## config.mk

```make
export PLATFORM = ihp-sg13g2
export DESIGN_NAME = uart_tx_multi
export DESIGN_NICKNAME = d
export VERILOG_FILES = /design/src/rtl/uart_pkg.sv /design/src/rtl/uart_tx_fifo.sv /design/src/rtl/uart_tx_multi.sv
export SDC_FILE = /design/constraint.sdc
export NUM_CORES = 1
export LEC_CHECK = 0
export BUFFER_PORTS_ARGS = -buffer_cell sg13g2_buf_2
export CAP_MARGIN = 10
export CORE_UTILIZATION = 50
export CTS_CLUSTER_DIAMETER = 100
export CTS_CLUSTER_SIZE = 8
export DETAILED_ROUTE_END_ITERATION = 12
export GPL_ROUTABILITY_DRIVEN = 0
export PLACE_DENSITY = 0.77
export REMOVE_ABC_BUFFERS = 1
export SETUP_SLACK_MARGIN = 0.3
export SLEW_MARGIN = 20
export SYNTH_ARGS = -nofsm -noshare
export SYNTH_HDL_FRONTEND = slang
export SYNTH_SLANG_ARGS = --single-unit
```

## constraint.sdc

```tcl
create_clock -name CLK -period 1.8 [get_ports CLK]
set_input_delay 0.18 -clock CLK [delete_from_list [all_inputs] [get_ports CLK]]
set_output_delay 0.18 -clock CLK [all_outputs]
set_load 0.005 [all_outputs]
```

## src/rtl/uart_pkg.sv

```systemverilog
// Shared types and parity helper for the multi-format UART transmitter.
package uart_pkg;

  localparam int unsigned MaxDataWidth = 9;

  typedef enum logic [2:0] {
    IDLE,
    START,
    DATA,
    PARITY,
    STOP
  } tx_state_e;

  typedef struct packed {
    logic par_en;
    logic par_typ;
    logic stop2;
  } tx_cfg_t;

  // Data narrower than MaxDataWidth is zero-extended by the caller; parity is unaffected.
  function automatic logic calc_parity(input logic [MaxDataWidth-1:0] data,
                                       input logic                    par_typ);
    return (^data) ^ par_typ;
  endfunction

endpackage

```

## src/rtl/uart_tx_fifo.sv

```systemverilog
// Synchronous FIFO buffering words (with their frame config) ahead of the UART shifter.
module uart_tx_fifo #(
  parameter int unsigned WIDTH = 11,
  parameter int unsigned DEPTH = 4
) (
  input  logic             i_clk,
  input  logic             i_rst,
  input  logic             i_push,
  input  logic [WIDTH-1:0] i_data,
  input  logic             i_pop,
  output logic [WIDTH-1:0] o_data,
  output logic             o_full,
  output logic             o_empty
);

  localparam int unsigned PtrW = $clog2(DEPTH);

  logic [WIDTH-1:0] r_mem [DEPTH];
  logic [PtrW-1:0]  r_wr_ptr;
  logic [PtrW-1:0]  r_rd_ptr;
  logic [PtrW:0]    r_count;
  logic             w_push;
  logic             w_pop;

  assign o_full  = (r_count == (PtrW + 1)'(DEPTH));
  assign o_empty = (r_count == '0);
  assign o_data  = r_mem[r_rd_ptr];
  assign w_push  = i_push && !o_full;
  assign w_pop   = i_pop && !o_empty;

  always_ff @(posedge i_clk or posedge i_rst) begin
    if (i_rst) begin
      r_wr_ptr <= '0;
      r_rd_ptr <= '0;
      r_count  <= '0;
    end else begin
      if (w_push) r_wr_ptr <= r_wr_ptr + 1'b1;
      if (w_pop)  r_rd_ptr <= r_rd_ptr + 1'b1;
      unique case ({w_push, w_pop})
        2'b10:   r_count <= r_count + 1'b1;
        2'b01:   r_count <= r_count - 1'b1;
        default: r_count <= r_count;
      endcase
    end
  end

  // Storage needs no reset: the cleared count makes stale entries unreachable.
  always_ff @(posedge i_clk) begin
    if (w_push) r_mem[r_wr_ptr] <= i_data;
  end

endmodule

```

## src/rtl/uart_tx_multi.sv

```systemverilog
// UART transmitter: runtime prescaler, per-word parity/stop config, buffered input.
// Define UART_TX_FIFO_EN for a FIFO_DEPTH-entry input FIFO; otherwise a single holding register.
module uart_tx_multi
  import uart_pkg::*;
#(
  parameter int unsigned DATA_WIDTH     = 8,
  parameter int unsigned PRESCALE_WIDTH = 8,
  parameter int unsigned FIFO_DEPTH     = 4
) (
  input  logic                      CLK,
  input  logic                      RST,
  input  logic [DATA_WIDTH-1:0]     P_DATA,
  input  logic                      Data_valid,
  output logic                      Data_ready,
  input  logic                      PAR_EN,
  input  logic                      PAR_TYP,
  input  logic                      STOP2,
  input  logic [PRESCALE_WIDTH-1:0] PRESCALE,
  output logic                      TX_OUT,
  output logic                      busy
);

  localparam int unsigned EntryW  = DATA_WIDTH + 3;
  localparam int unsigned BitCntW = $clog2(DATA_WIDTH);
  localparam logic [BitCntW-1:0] LastBit = BitCntW'(DATA_WIDTH - 1);

  if (DATA_WIDTH < 5 || DATA_WIDTH > MaxDataWidth || FIFO_DEPTH < 2 ||
      (FIFO_DEPTH & (FIFO_DEPTH - 1)) != 0) begin : g_bad_params
    $error("uart_tx_multi: illegal DATA_WIDTH or FIFO_DEPTH");
  end

  tx_cfg_t                   w_in_cfg;
  logic [EntryW-1:0]         w_in_entry;
  logic                      w_push;
  logic                      w_pop;
  logic                      w_buf_valid;
  logic [EntryW-1:0]         w_buf_entry;
  tx_cfg_t                   w_buf_cfg;
  logic [DATA_WIDTH-1:0]     w_buf_data;
  logic [MaxDataWidth-1:0]   w_par_ext;
  logic [PRESCALE_WIDTH-1:0] w_presc_m1;
  logic                      w_tick;
  logic                      w_frame_end;

  tx_state_e                 r_state;
  tx_cfg_t                   r_cfg;
  logic [DATA_WIDTH-1:0]     r_shift;
  logic                      r_par_bit;
  logic [PRESCALE_WIDTH-1:0] r_presc_m1;
  logic [PRESCALE_WIDTH-1:0] r_div;
  logic [BitCntW-1:0]        r_bit_cnt;
  logic                      r_stop_cnt;
  logic                      r_tx;
  logic                      r_busy;

  always_comb begin
    w_in_cfg         = '0;
    w_in_cfg.par_en  = PAR_EN;
    w_in_cfg.par_typ = PAR_TYP;
    w_in_cfg.stop2   = STOP2;
  end

  assign w_in_entry = {w_in_cfg, P_DATA};
  assign w_push     = Data_valid && Data_ready;

`ifdef UART_TX_FIFO_EN
  logic w_full;
  logic w_empty;

  uart_tx_fifo #(
    .WIDTH (EntryW),
    .DEPTH (FIFO_DEPTH)
  ) u_fifo (
    .i_clk   (CLK),
    .i_rst   (RST),
    .i_push  (w_push),
    .i_data  (w_in_entry),
    .i_pop   (w_pop),
    .o_data  (w_buf_entry),
    .o_full  (w_full),
    .o_empty (w_empty)
  );

  assign Data_ready  = !w_full;
  assign w_buf_valid = !w_empty;
`else
  logic              r_hold_valid;
  logic [EntryW-1:0] r_hold_entry;

  // Push needs an empty holder and pop a full one, so they never coincide.
  always_ff @(posedge CLK or posedge RST) begin
    if (RST) begin
      r_hold_valid <= 1'b0;
      r_hold_entry <= '0;
    end else if (w_push) begin
      r_hold_valid <= 1'b1;
      r_hold_entry <= w_in_entry;
    end else if (w_pop) begin
      r_hold_valid <= 1'b0;
    end
  end

  assign Data_ready  = !r_hold_valid;
  assign w_buf_valid = r_hold_valid;
  assign w_buf_entry = r_hold_entry;
`endif

  assign w_buf_cfg  = tx_cfg_t'(w_buf_entry[EntryW-1 -: 3]);
  assign w_buf_data = w_buf_entry[DATA_WIDTH-1:0];

  always_comb begin
    w_par_ext                 = '0;
    w_par_ext[DATA_WIDTH-1:0] = w_buf_data;
  end

  assign w_presc_m1  = (PRESCALE == '0) ? '0 : PRESCALE - PRESCALE_WIDTH'(1);
  assign w_tick      = (r_div == r_presc_m1);
  assign w_frame_end = (r_state == STOP) && w_tick && (!r_cfg.stop2 || r_stop_cnt);
  // Loading from IDLE or straight out of the last stop bit keeps frames back-to-back.
  assign w_pop       = w_buf_valid && ((r_state == IDLE) || w_frame_end);

  always_ff @(posedge CLK or posedge RST) begin
    if (RST) begin
      r_state    <= IDLE;
      r_cfg      <= '0;
      r_shift    <= '0;
      r_par_bit  <= 1'b0;
      r_presc_m1 <= '0;
      r_div      <= '0;
      r_bit_cnt  <= '0;
      r_stop_cnt <= 1'b0;
      r_tx       <= 1'b1;
      r_busy     <= 1'b0;
    end else if (w_pop) begin
      r_state    <= START;
      r_cfg      <= w_buf_cfg;
      r_shift    <= w_buf_data;
      r_par_bit  <= calc_parity(w_par_ext, w_buf_cfg.par_typ);
      r_presc_m1 <= w_presc_m1;
      r_div      <= '0;
      r_bit_cnt  <= '0;
      r_stop_cnt <= 1'b0;
      r_tx       <= 1'b0;
      r_busy     <= 1'b1;
    end else begin
      if (r_state != IDLE) r_div <= w_tick ? '0 : r_div + PRESCALE_WIDTH'(1);
      unique case (r_state)
        IDLE: begin
          r_tx   <= 1'b1;
          r_busy <= 1'b0;
        end
        START: begin
          if (w_tick) begin
            r_state <= DATA;
            r_tx    <= r_shift[0];
          end
        end
        DATA: begin
          if (w_tick) begin
            if (r_bit_cnt == LastBit) begin
              r_state    <= r_cfg.par_en ? PARITY : STOP;
              r_tx       <= r_cfg.par_en ? r_par_bit : 1'b1;
              r_stop_cnt <= 1'b0;
            end else begin
              r_bit_cnt <= r_bit_cnt + 1'b1;
              r_shift   <= r_shift >> 1;
              r_tx      <= r_shift[1];
            end
          end
        end
        PARITY: begin
          if (w_tick) begin
            r_state    <= STOP;
            r_tx       <= 1'b1;
            r_stop_cnt <= 1'b0;
          end
        end
        STOP: begin
          if (w_frame_end) begin
            r_state <= IDLE;
            r_busy  <= 1'b0;
            r_tx    <= 1'b1;
          end else if (w_tick) begin
            r_stop_cnt <= 1'b1;
          end
        end
        default: r_state <= IDLE;
      endcase
    end
  end

  assign TX_OUT = r_tx;
  assign busy   = r_busy;

endmodule

```

==> results of run 1 <==
cell usage after synthesis:
cell      count  area [um2]
dfrbpq_1     48        2350
mux2_1       40         726
o21ai_1      18         163
xor2_1       15         218
nand2_1      12        87.1
nor2_1       12        87.1
inv_1        11        59.9
a21oi_1       9        81.6
nand2b_1      8        72.6
nand3_1       8        72.6
and2_1        7        63.5
nor2b_1       7        63.5
xnor2_1       7         102
a21o_1        4        50.8
a221oi_1      4        58.1
buf_4         4        58.1
a22oi_1       3        32.5
nor3_1        3        27.2
and3_1        2        25.4
and4_1        2        29.0
buf_1         2        14.5
buf_2         2        18.1
nor4_1        2        21.8
a21oi_2       1        14.5
buf_8         1        23.6
nand2b_2      1        14.5
nand3b_1      1        12.7
nand4_1       1        10.9
nor2b_2       1        12.7
nor3_2        1        16.3
or2_1         1        9.07
or3_1         1        12.7
or4_1         1        14.5
placed cells by master, fill, tap and decap left out:
master / n
nor2_1: 12
and3_1: 2
and2_1: 7
nand2b_1: 8
a221oi_1: 4
buf_2: 25
nand3b_1: 1
nor2b_1: 7
and4_1: 2
xor2_1: 15
a21oi_1: 9
buf_4: 9
or2_1: 1
nor3_2: 1
a22oi_1: 3
nand3_1: 8
a21oi_2: 1
inv_1: 11
dfrbpq_1: 48
mux2_1: 40
a21o_1: 4
nor3_1: 3
nor4_2: 2
nand2_1: 12
or4_1: 1
buf_1: 19
nand2b_2: 1
nor2b_2: 1
xnor2_1: 7
or3_1: 1
nand4_1: 1
o21ai_1: 18
layer usage:
metal   share of wire  global-route usage  vias to the layer above  wire (um)
Metal5         0.0012                   0                        -          8
Metal4          0.013                   0                        2         86
Metal3           0.47              0.0912                       20       3100
Metal2           0.52               0.140                      804       3460
Metal1              -                   -                      959          -
power groups by stage:
stage / Sequential, uW / Combinational, uW / Clock [uW]
global route: 2290 / 1380 / 455
finish: 2240 / 1250 / 402
detailed placement: 2270 / 1230 / 0
floorplan: 2200 / 981 / 0
CTS: 2250 / 1260 / 414
global placement: 2250 / 1210 / 0
registers in the layout (all words and copies together), names as in the netlist:
register      count
r_hold_entry     11
r_div             8
r_presc_m1        8
r_shift           8
r_bit_cnt         3
r_state           3
r_cfg             2
TX_OUT            1
busy              1
r_hold_valid      1
r_par_bit         1
r_stop_cnt        1
worst max-delay path: stages, from the launching register on:
cell	delay, ps
dfrbpq_1	250
buf_1	140
nand2b_1	90
nor3_1	150
nand3_1	160
buf_1	220
mux2_1	180
mux2_1	110
logic make-up (layout without fill, tap and decap cells):
kind of cell | Yosys count | in the layout | share of synthesized area
simple gates | 71 | 71 | 0.141
flops | 48 | 48 | 0.508
mux | 40 | 40 | 0.157
compound gates | 39 | 39 | 0.0867
xor+xnor | 22 | 22 | 0.0690
buf+inv | 20 | 64 | 0.0377
what timing repair did:
action,4_1_cts,5_1_grt
cloned,0,0
endpoints found under the setup margin,17,8
resized for setup,2,1
pin swaps,0,0
hold buffers,0,0
final cells by class:
class | instances | area [um2] | area share
Timing Repair Buffer | 44 | 365 | 0.0725
Multi-Input combinational cell | 172 | 2120 | 0.422
Inverter | 11 | 59.9 | 0.0119
Sequential cell | 48 | 2350 | 0.468
Clock buffer | 9 | 131 | 0.0260
worst paths after layout:
| check | startpoint | to | slack [ps] | cells past startpoint |
|---|---|---|---|---|
| setup / recovery | r_state[1] | r_shift[2] | 390 | 7 |
| hold / removal | STOP2 | r_hold_entry[8] | 140 | 2 |
| setup reg to reg | r_state[1] | r_shift[2] | 390 | 7 |
| hold reg to reg | TX_OUT | TX_OUT | 300 | 2 |
| max in group asynchronous | RST | r_shift[4] | 1040 | 4 |
| min in group asynchronous | RST | r_presc_m1[5] | 240 | 2 |
metrics by stage:
step | hold slack [ps] | power (uW) | util | TNS [ps]
after floorplan | 261 | 3180 | - | -155
after global placement | 274 | 3460 | 0.540 | 0
after detailed placement | 281 | 3500 | 0.540 | 0
after CTS | 128 | 3920 | 0.557 | 0
after global routing | 116 | 4120 | 0.557 | 0
final | 141 | 3890 | 0.557 | 0
==> key figures, run 1 <==
Route
  • Vias/cell: roughly 6.3
  • Starting DRT DRC Count: 72
  • Total Routed Length: ~6.7 mm
  • Routed Antenna Nets: 0
  • DR vias: 1785
  • DRC violations left: 0
  • Drt first pass iters: 4
  • Wire per inst: 23.4 um

Logic synthesis
  • Syn Inst Count: 240
  • Number of distinct library cells after synthesis: 33
  • Post-synthesis sequential area ratio: 0.508
  • Syn avg cell area: a little under 20 um2
  • Mapped Area: around 4600 um2
  • Yosys reg bits: 48
  • Syn. warnings: 1

Global routing
  • Vias in the first global route: about 1900
  • All-Layer GR Usage: 0.0564
  • Initial antenna violation count: 0
  • First-pass GRT wire length: between 10 and 15 mm
  • Overflow left after global routing: 0
  • Largest net degree at the start of global routing: 9

Die
  • Tap cells: 0
  • Core ar.: between 9000 and 10000 um2
  • Die Wd: 131 um
  • Starting Density: 0.512
  • I/O pins: 25
  • Die H: roughly 130 um
  • # rows: 25
  • Die ar.: 17200 um2

Power
  • Comb pwr share: 0.321
  • Max VDD drop: 4.12 mV
  • Sw Share: 0.247
  • Static leakage: approximately 0.28 uW
  • Sw Pwr: 962 uW
  • Power Dens Cells: 775 nW/um2
  • Clock Power Share: 0.103
  • Sequential share of power: 0.576
  • Pint: 2930 uW

Critical path
  • Worst setup SP type: register
  • Worst-path fanout max: 8
  • Crit. End Element: register
  • WS Path Type: register to register
  • CP arrival: between 1500 and 2000 ps
  • Worst path required time: 1910 ps

CTS
  • CTS sink count: 48
  • Worst-path clk slew: ~50 ps
  • Clock latency on the worst-skew pair: 230 ps
  • Num CTS Buffers: 9
  • Worst-case clock buffer depth: 2
  • Setup Buffers After CTS: 0
  • CTS H-Tree Depth: 3
  • CTS tree: done
  • CTS root buf: buf_4

Place
  • Pre-CTS setup slack: 208 ps
  • Dpl cell area: 4870 um2
  • Cells after DPL: 275
  • Post-DP HPWL: about 5 mm
  • Port bufs: 24

STA
  • Hold Vio Cnt, Final: 0
  • Period utilisation layout: 0.781
  • Worst slew margin: 0.873
  • RSZ-0062 raised after global routing: false
  • Final setup viols: 0
  • Final Critical Period: 1410 ps
  • Max-fanout violation count: 0
  • Final WS setup: slightly below 400 ps
  • Fmax: 711 MHz
  • Final Max Slew Viols: 0
  • Clock skew after layout: 7.71 ps
  • Slew @ Worst Pin: 318 ps

Finish
  • Area Overhead vs Synth: 8.71%
  • Share of layout cells above drive strength 1: 0.141
  • Antenna cells: 0
  • Final #Nets: 308
  • Fillers: 483
  • Layout Cells excl Fill: roughly 280
  • Final instance area: a little over 5000 um2

Flow run
  • Max Cap Viol: 0

Status
  • Status: complete, no violations

Min path
  • Worst hold path class: primary input to register
(Power assumes the default switching activity.)
==> run 2, diff against run 1 <==
- clock period: 1.8 -> 1.4 ns (I/O delays scaled with it)
==> key figures, run 2 (synthesized netlist as in run 1, its figures left out) <==
Die
  • Die ar.: 17200 um2 (unchanged)
  • # rows: 25 (unchanged)
  • Die Wd: 131 um (unchanged)
  • Die H: 131 um (unchanged)
  • Tap cells: 0 (unchanged)
  • Starting Density: 0.512 (unchanged)
  • Core ar.: 9030 um2 (unchanged)
  • I/O pins: 25 (unchanged)

STA
  • Final setup viols: 0 (unchanged)
  • Hold Vio Cnt, Final: 0 (unchanged)
  • Clock skew after layout: 7.70 ps (-0.00467 ps)
  • Period utilisation layout: 0.893 (+0.112)
  • Worst slew margin: 0.881 (+0.00782)
  • Final Max Slew Viols: 0 (unchanged)
  • Fmax: 800 MHz (+12%)
  • Slew @ Worst Pin: 298 ps (-19.6 ps)
  • RSZ-0062 raised after global routing: true
  • TNS Setup: 0 ps (unchanged)
  • Final Critical Period: 1250 ps (-156 ps)
  • Max-fanout violation count: 0 (unchanged)

Flow run
  • Max Cap Viol: 0 (unchanged)

CTS
  • Clock latency on the worst-skew pair: 230 ps (about the same)
  • Num CTS Buffers: 9 (unchanged)
  • Worst-case clock buffer depth: 2 (unchanged)
  • CTS root buf: buf_4
  • CTS sink count: 48 (unchanged)
  • Worst-path clk slew: 50 ps (about the same)
  • CTS H-Tree Depth: 3 (unchanged)
  • CTS tree: done

Critical path
  • FF-to-FF Start: r_presc_m1[3]
  • Worst Reg-to-Reg Cells: 7 (unchanged)
  • RR Endpoint: r_presc_m1[6]
  • Crit. End Element: register
  • Worst path required time: 1510 ps (-400 ps)
  • CP arrival: 1360 ps (-160 ps)
  • Worst setup startpoint: r_presc_m1[3]
  • WS Path Type: register to register
  • Worst-path fanout max: 8 (unchanged)
  • R2R setup slack: 150 ps (-240 ps)
  • Worst setup SP type: register

Global routing
  • Initial antenna violation count: 0 (unchanged)
  • Largest net degree at the start of global routing: 9 (unchanged)
  • All-Layer GR Usage: 0.0632 (+0.00688)
  • Vias in the first global route: 2066 (+9.4%)
  • First-pass GRT wire length: 12.3 mm (+11%)
  • Overflow left after global routing: 0 (unchanged)

Route
  • Drt first pass iters: 4 (unchanged)
  • Vias/cell: 6.22 (-1.1%)
  • DR vias: 1940 (+8.7%)
  • Starting DRT DRC Count: 97 (+35%)
  • Total Routed Length: 7.51 mm (+13%)
  • Routed Antenna Nets: 0 (unchanged)
  • DRC violations left: 0 (unchanged)
  • Wire per inst: 24.1 um (+2.8%)

Finish
  • Area Overhead vs Synth: 15.3%
  • Post-layout util: 0.591 (+0.0340)
  • Max reg flops: 11 (unchanged)
  • Multi-input gate area: 2120 um2 (+0.17%)
  • Top reg by flops: r_hold_entry
  • Antenna cells: 0 (unchanged)
  • Commonest non-fill, non-tap cells in the layout: mux2_1, dfrbpq_1, buf_2
  • Layout Cells excl Fill: 312 (+9.9%)
  • Share of layout cells above drive strength 1: 0.224 (+0.0835)
  • Most common cell after layout, fill and taps aside: mux2_1
  • Final #Nets: 336 (+9.1%)
  • Fillers: 468 (-3.1%)
  • Seq. cell area: 2370 um2 (+0.69%)

Status
  • Status: complete, no violations

Place
  • Post-DP HPWL: 5.51 mm (+7.8%)
  • Cells after DPL: 284 (+3.3%)
  • Port bufs: 24 (unchanged)

Min path
  • Hold Path Origin: Data_valid
  • Hold Crit Depth: 3 (+1)
  • Hold Path Sink: r_hold_valid
  • Worst hold path class: primary input to register

Power
  • Max VDD drop: 9.55 mV (+130%)
  • Static leakage: 0.264 uW (-5.0%)
  • Overall Power: 5320 uW (+37%)
  • Power Dens Cells: 997 nW/um2 (+29%)
## run 2: cell count changes in the layout (fill, tap and decap cells not counted), moves of 3 or more
cell and change:
buf_1 +12, buf_2 +11, dfrbpq_1 -9, dfrbpq_2 +9, and2_1 -3, and2_2 +3, buf_8 +3
## run 2: what timing repair did
action / 4_1_cts / 5_1_grt
setup endpoints to repair: 37 / 45
gates resized for setup: 21 / 8
setup buffers: 14 / 5
pin swaps: 7 / 5
hold buffers: 0 / 0
endpoints found under the hold margin: 0 / 0
## run 2: layout make-up
class / count / share of cell area
inverter: 11 / 0.0112
clock buffer: 9 / 0.0245
sequential: 48 / 0.444
multi-input combinational: 172 / 0.398
timing repair buffer: 72 / 0.122
## run 2: worst max-delay path by stage
| stage | to | slack, ps | cells past startpoint |
|---|---|---|---|
| after global routing | r_shift[6] | 80 | 7 |
| final | r_presc_m1[6] | 150 | 7 |
| after global placement | r_bit_cnt[2] | 80 | 7 |
| after detailed placement | r_presc_m1[6] | 60 | 7 |
| after floorplan | r_shift[0] | -420 | 5 |
| after CTS | r_presc_m1[6] | 170 | 7 |
## run 2: worst max-delay path: stages, from the launching register on
cell and delay, ps:
dfrbpq_2 190, xor2_1 110, nor4_1 160, buf_2 140
and3_2 170, nand2b_2 120, buf_8 100, mux2_1 150
## run 2: power breakdown
group          switching [uW]  total (uW)  internal (uW)
logic                     791        1900           1110
clock network             287         523            236
registers                 260        2890           2630
total                    1340        5320           3980
## run 2: routing by layer
| metal | wire, um | part of all wire | GRT usage | up-vias |
|---|---|---|---|---|
| Metal1 | - | - | - | 1020 |
| Metal2 | 3890 | 0.52 | 0.161 | 847 |
| Metal3 | 3260 | 0.43 | 0.0961 | 71 |
| Metal4 | 365 | 0.049 | 0.00521 | 2 |
| Metal5 | 4 | 0.00053 | 0 | - |
## run 2: metrics by stage
stage,hold WS [ps],area [um2],setup slack [ps]
floorplan,261,4510,-422
global placement,276,4960,82.5
detailed placement,281,4960,57.2
CTS,90.2,5270,171
global route,81.0,5330,83.1
finish,98.1,5330,150
==> run 3, diff against run 2 <==
- GPL_TIMING_DRIVEN: not set -> 0
==> key figures, run 3 (synthesized netlist as in run 1, its figures left out) <==
Die
  • Tap cells: 0 (unchanged)
  • I/O pins: 25 (unchanged)
  • # rows: 25 (unchanged)
  • Die Wd: 131 um (unchanged)
  • Starting Density: 0.512 (unchanged)
  • Die ar.: 17200 um2 (unchanged)
  • Die H: 131 um (unchanged)
  • Core ar.: 9030 um2 (unchanged)

STA
  • Final Max Slew Viols: 0 (unchanged)
  • Max-fanout violation count: 0 (unchanged)
  • Final WS setup: 73.9 ps (-76.3 ps)
  • Period utilisation layout: 0.947 (+0.0545)
  • Hold Vio Cnt, Final: 0 (unchanged)
  • Clock skew after layout: 5.40 ps (-2.30 ps)
  • Final Critical Period: 1330 ps (+76.3 ps)
  • RSZ-0062 raised after global routing: true
  • Final setup viols: 0 (unchanged)
  • Slew @ Worst Pin: 333 ps (+35.4 ps)
  • Fmax: 754 MHz (-5.8%)
  • Worst slew margin: 0.867 (-0.0141)
  • TNS Setup: 0 ps (unchanged)

Critical path
  • Worst path max stage delay: 210 ps (+20 ps)
  • Critical path, cell by cell: buf_2, nand2b_1, nor3_2, nand3_1, buf_1, buf_1, buf_1, and2_1, mux2_1
  • CP arrival: 1440 ps (+80 ps)
  • Delay-heaviest family, CP: simple AND/OR/NAND/NOR gates
  • Slowest CP cell: dfrbpq_1
  • Worst setup SP type: register
  • Worst path bufs/invs: 4 (+2)
  • Crit. End Element: register
  • Worst path required time: 1520 ps (about the same)
  • Cell mode on critical path: buf_1
  • Worst-path fanout max: 8 (unchanged)
  • WS Path Type: register to register

Route
  • DRC violations left: 0 (unchanged)
  • Drt first pass iters: 4 (unchanged)
  • Wire per inst: 25.2 um (+4.8%)
  • Total Routed Length: 8.05 mm (+7.1%)
  • Vias/cell: 6.30 (+1.4%)
  • Routed Antenna Nets: 0 (unchanged)
  • DR vias: 2011 (+3.7%)
  • Starting DRT DRC Count: 115 (+19%)

Finish
  • Share of layout cells above drive strength 1: 0.257 (+0.0327)
  • Commonest non-fill, non-tap cells in the layout: mux2_1, dfrbpq_1, buf_2
  • Final #Nets: 343 (+2.1%)
  • Max reg flops: 11 (unchanged)
  • Layout Cells excl Fill: 319 (+2.2%)
  • Fillers: 434 (-7.3%)
  • Area Overhead vs Synth: 20.0%
  • Post-layout util: 0.615 (+0.0241)
  • Antenna cells: 0 (unchanged)
  • Most common cell after layout, fill and taps aside: mux2_1
  • Top reg by flops: r_hold_entry

Power
  • Max VDD drop: 14.1 mV (+47%)
  • Power Dens Cells: 991 nW/um2 (-0.54%)
  • Overall Power: 5500 uW (+3.5%)
  • Static leakage: 0.259 uW (-1.9%)

Global routing
  • Initial antenna violation count: 0 (unchanged)
  • Vias in the first global route: 2042 (-1.2%)
  • All-Layer GR Usage: 0.0642 (+0.000940)
  • Largest net degree at the start of global routing: 9 (unchanged)
  • Overflow left after global routing: 0 (unchanged)
  • First-pass GRT wire length: 12.3 mm (+0.24%)

CTS
  • Worst-path clk slew: 40 ps (about the same)
  • CTS H-Tree Depth: 3 (unchanged)
  • CTS tree: done
  • CTS root buf: buf_4
  • Clock latency on the worst-skew pair: 230 ps (about the same)
  • Num CTS Buffers: 9 (unchanged)
  • CTS Hold Buffers Added: 0 (unchanged)
  • Worst-case clock buffer depth: 2 (unchanged)
  • CTS sink count: 48 (unchanged)

Place
  • Post-DP HPWL: 5.19 mm (-5.9%)
  • Pre-CTS setup slack: -389 ps (-447 ps)
  • Cells after DPL: 273 (-3.9%)
  • Port bufs: 24 (unchanged)

Min path
  • Worst hold path class: primary input to register

Flow run
  • Max Cap Viol: 0 (unchanged)

Status
  • Status: complete, no violations
run 3: final cells by class:
| cell class | instances | area (um2) | share of cell area |
|---|---|---|---|
| multi-input cells | 172 | 2160 | 0.389 |
| inverters | 11 | 59.9 | 0.0108 |
| clock buffers | 9 | 131 | 0.0235 |
| flip-flops and latches | 48 | 2370 | 0.427 |
| repair buffers | 79 | 833 | 0.150 |
run 3: worst reg2reg max path, delay by kind of cell (launching register included):
kind	cells	stage delay, ps
AND/OR/NAND/NOR	4	490
buffers and inverters	4	390
flip-flops	1	210
multiplexers	1	110
run 3: path summary, 6_finish.rpt:
kind	from	to	slack, ps	depth (start not counted)
worst max-delay path	r_state[2]	r_shift[7]	70	9
worst min-delay path	PAR_TYP	r_hold_entry[9]	100	2
worst max register to register	r_state[2]	r_shift[7]	70	9
worst min register to register	TX_OUT	TX_OUT	300	2
max in group asynchronous	RST	r_shift[2]	590	5
min in group asynchronous	RST	r_state[0]	250	3
run 3: report_power, final:
part           switching [uW]  internal, uW  total, uW
registers                 250          2630       2880
clock network             281           236        517
logic                     868          1230       2100
run 3: what timing repair did:
item                       4_1_cts  5_1_grt
pin swaps                       15        9
setup endpoints to repair       45       45
setup buffers                   25       12
resized for setup               48       11
run 3: per-layer routing:
metal   wire (um)  share of wire  global-route usage  vias to the layer above
Metal5         37         0.0046                   0                        -
Metal4        316          0.039            0.000274                        3
Metal3       3360           0.42              0.0965                       67
Metal2       4340           0.54               0.170                      903
Metal1          -              -                   -                     1038
run 3: stage by stage:
step,area (um2),hold WS [ps]
after floorplan,4510,261
after global placement,4730,278
after detailed placement,4860,278
after CTS,5380,82.6
after global routing,5550,73.0
final,5550,96.9
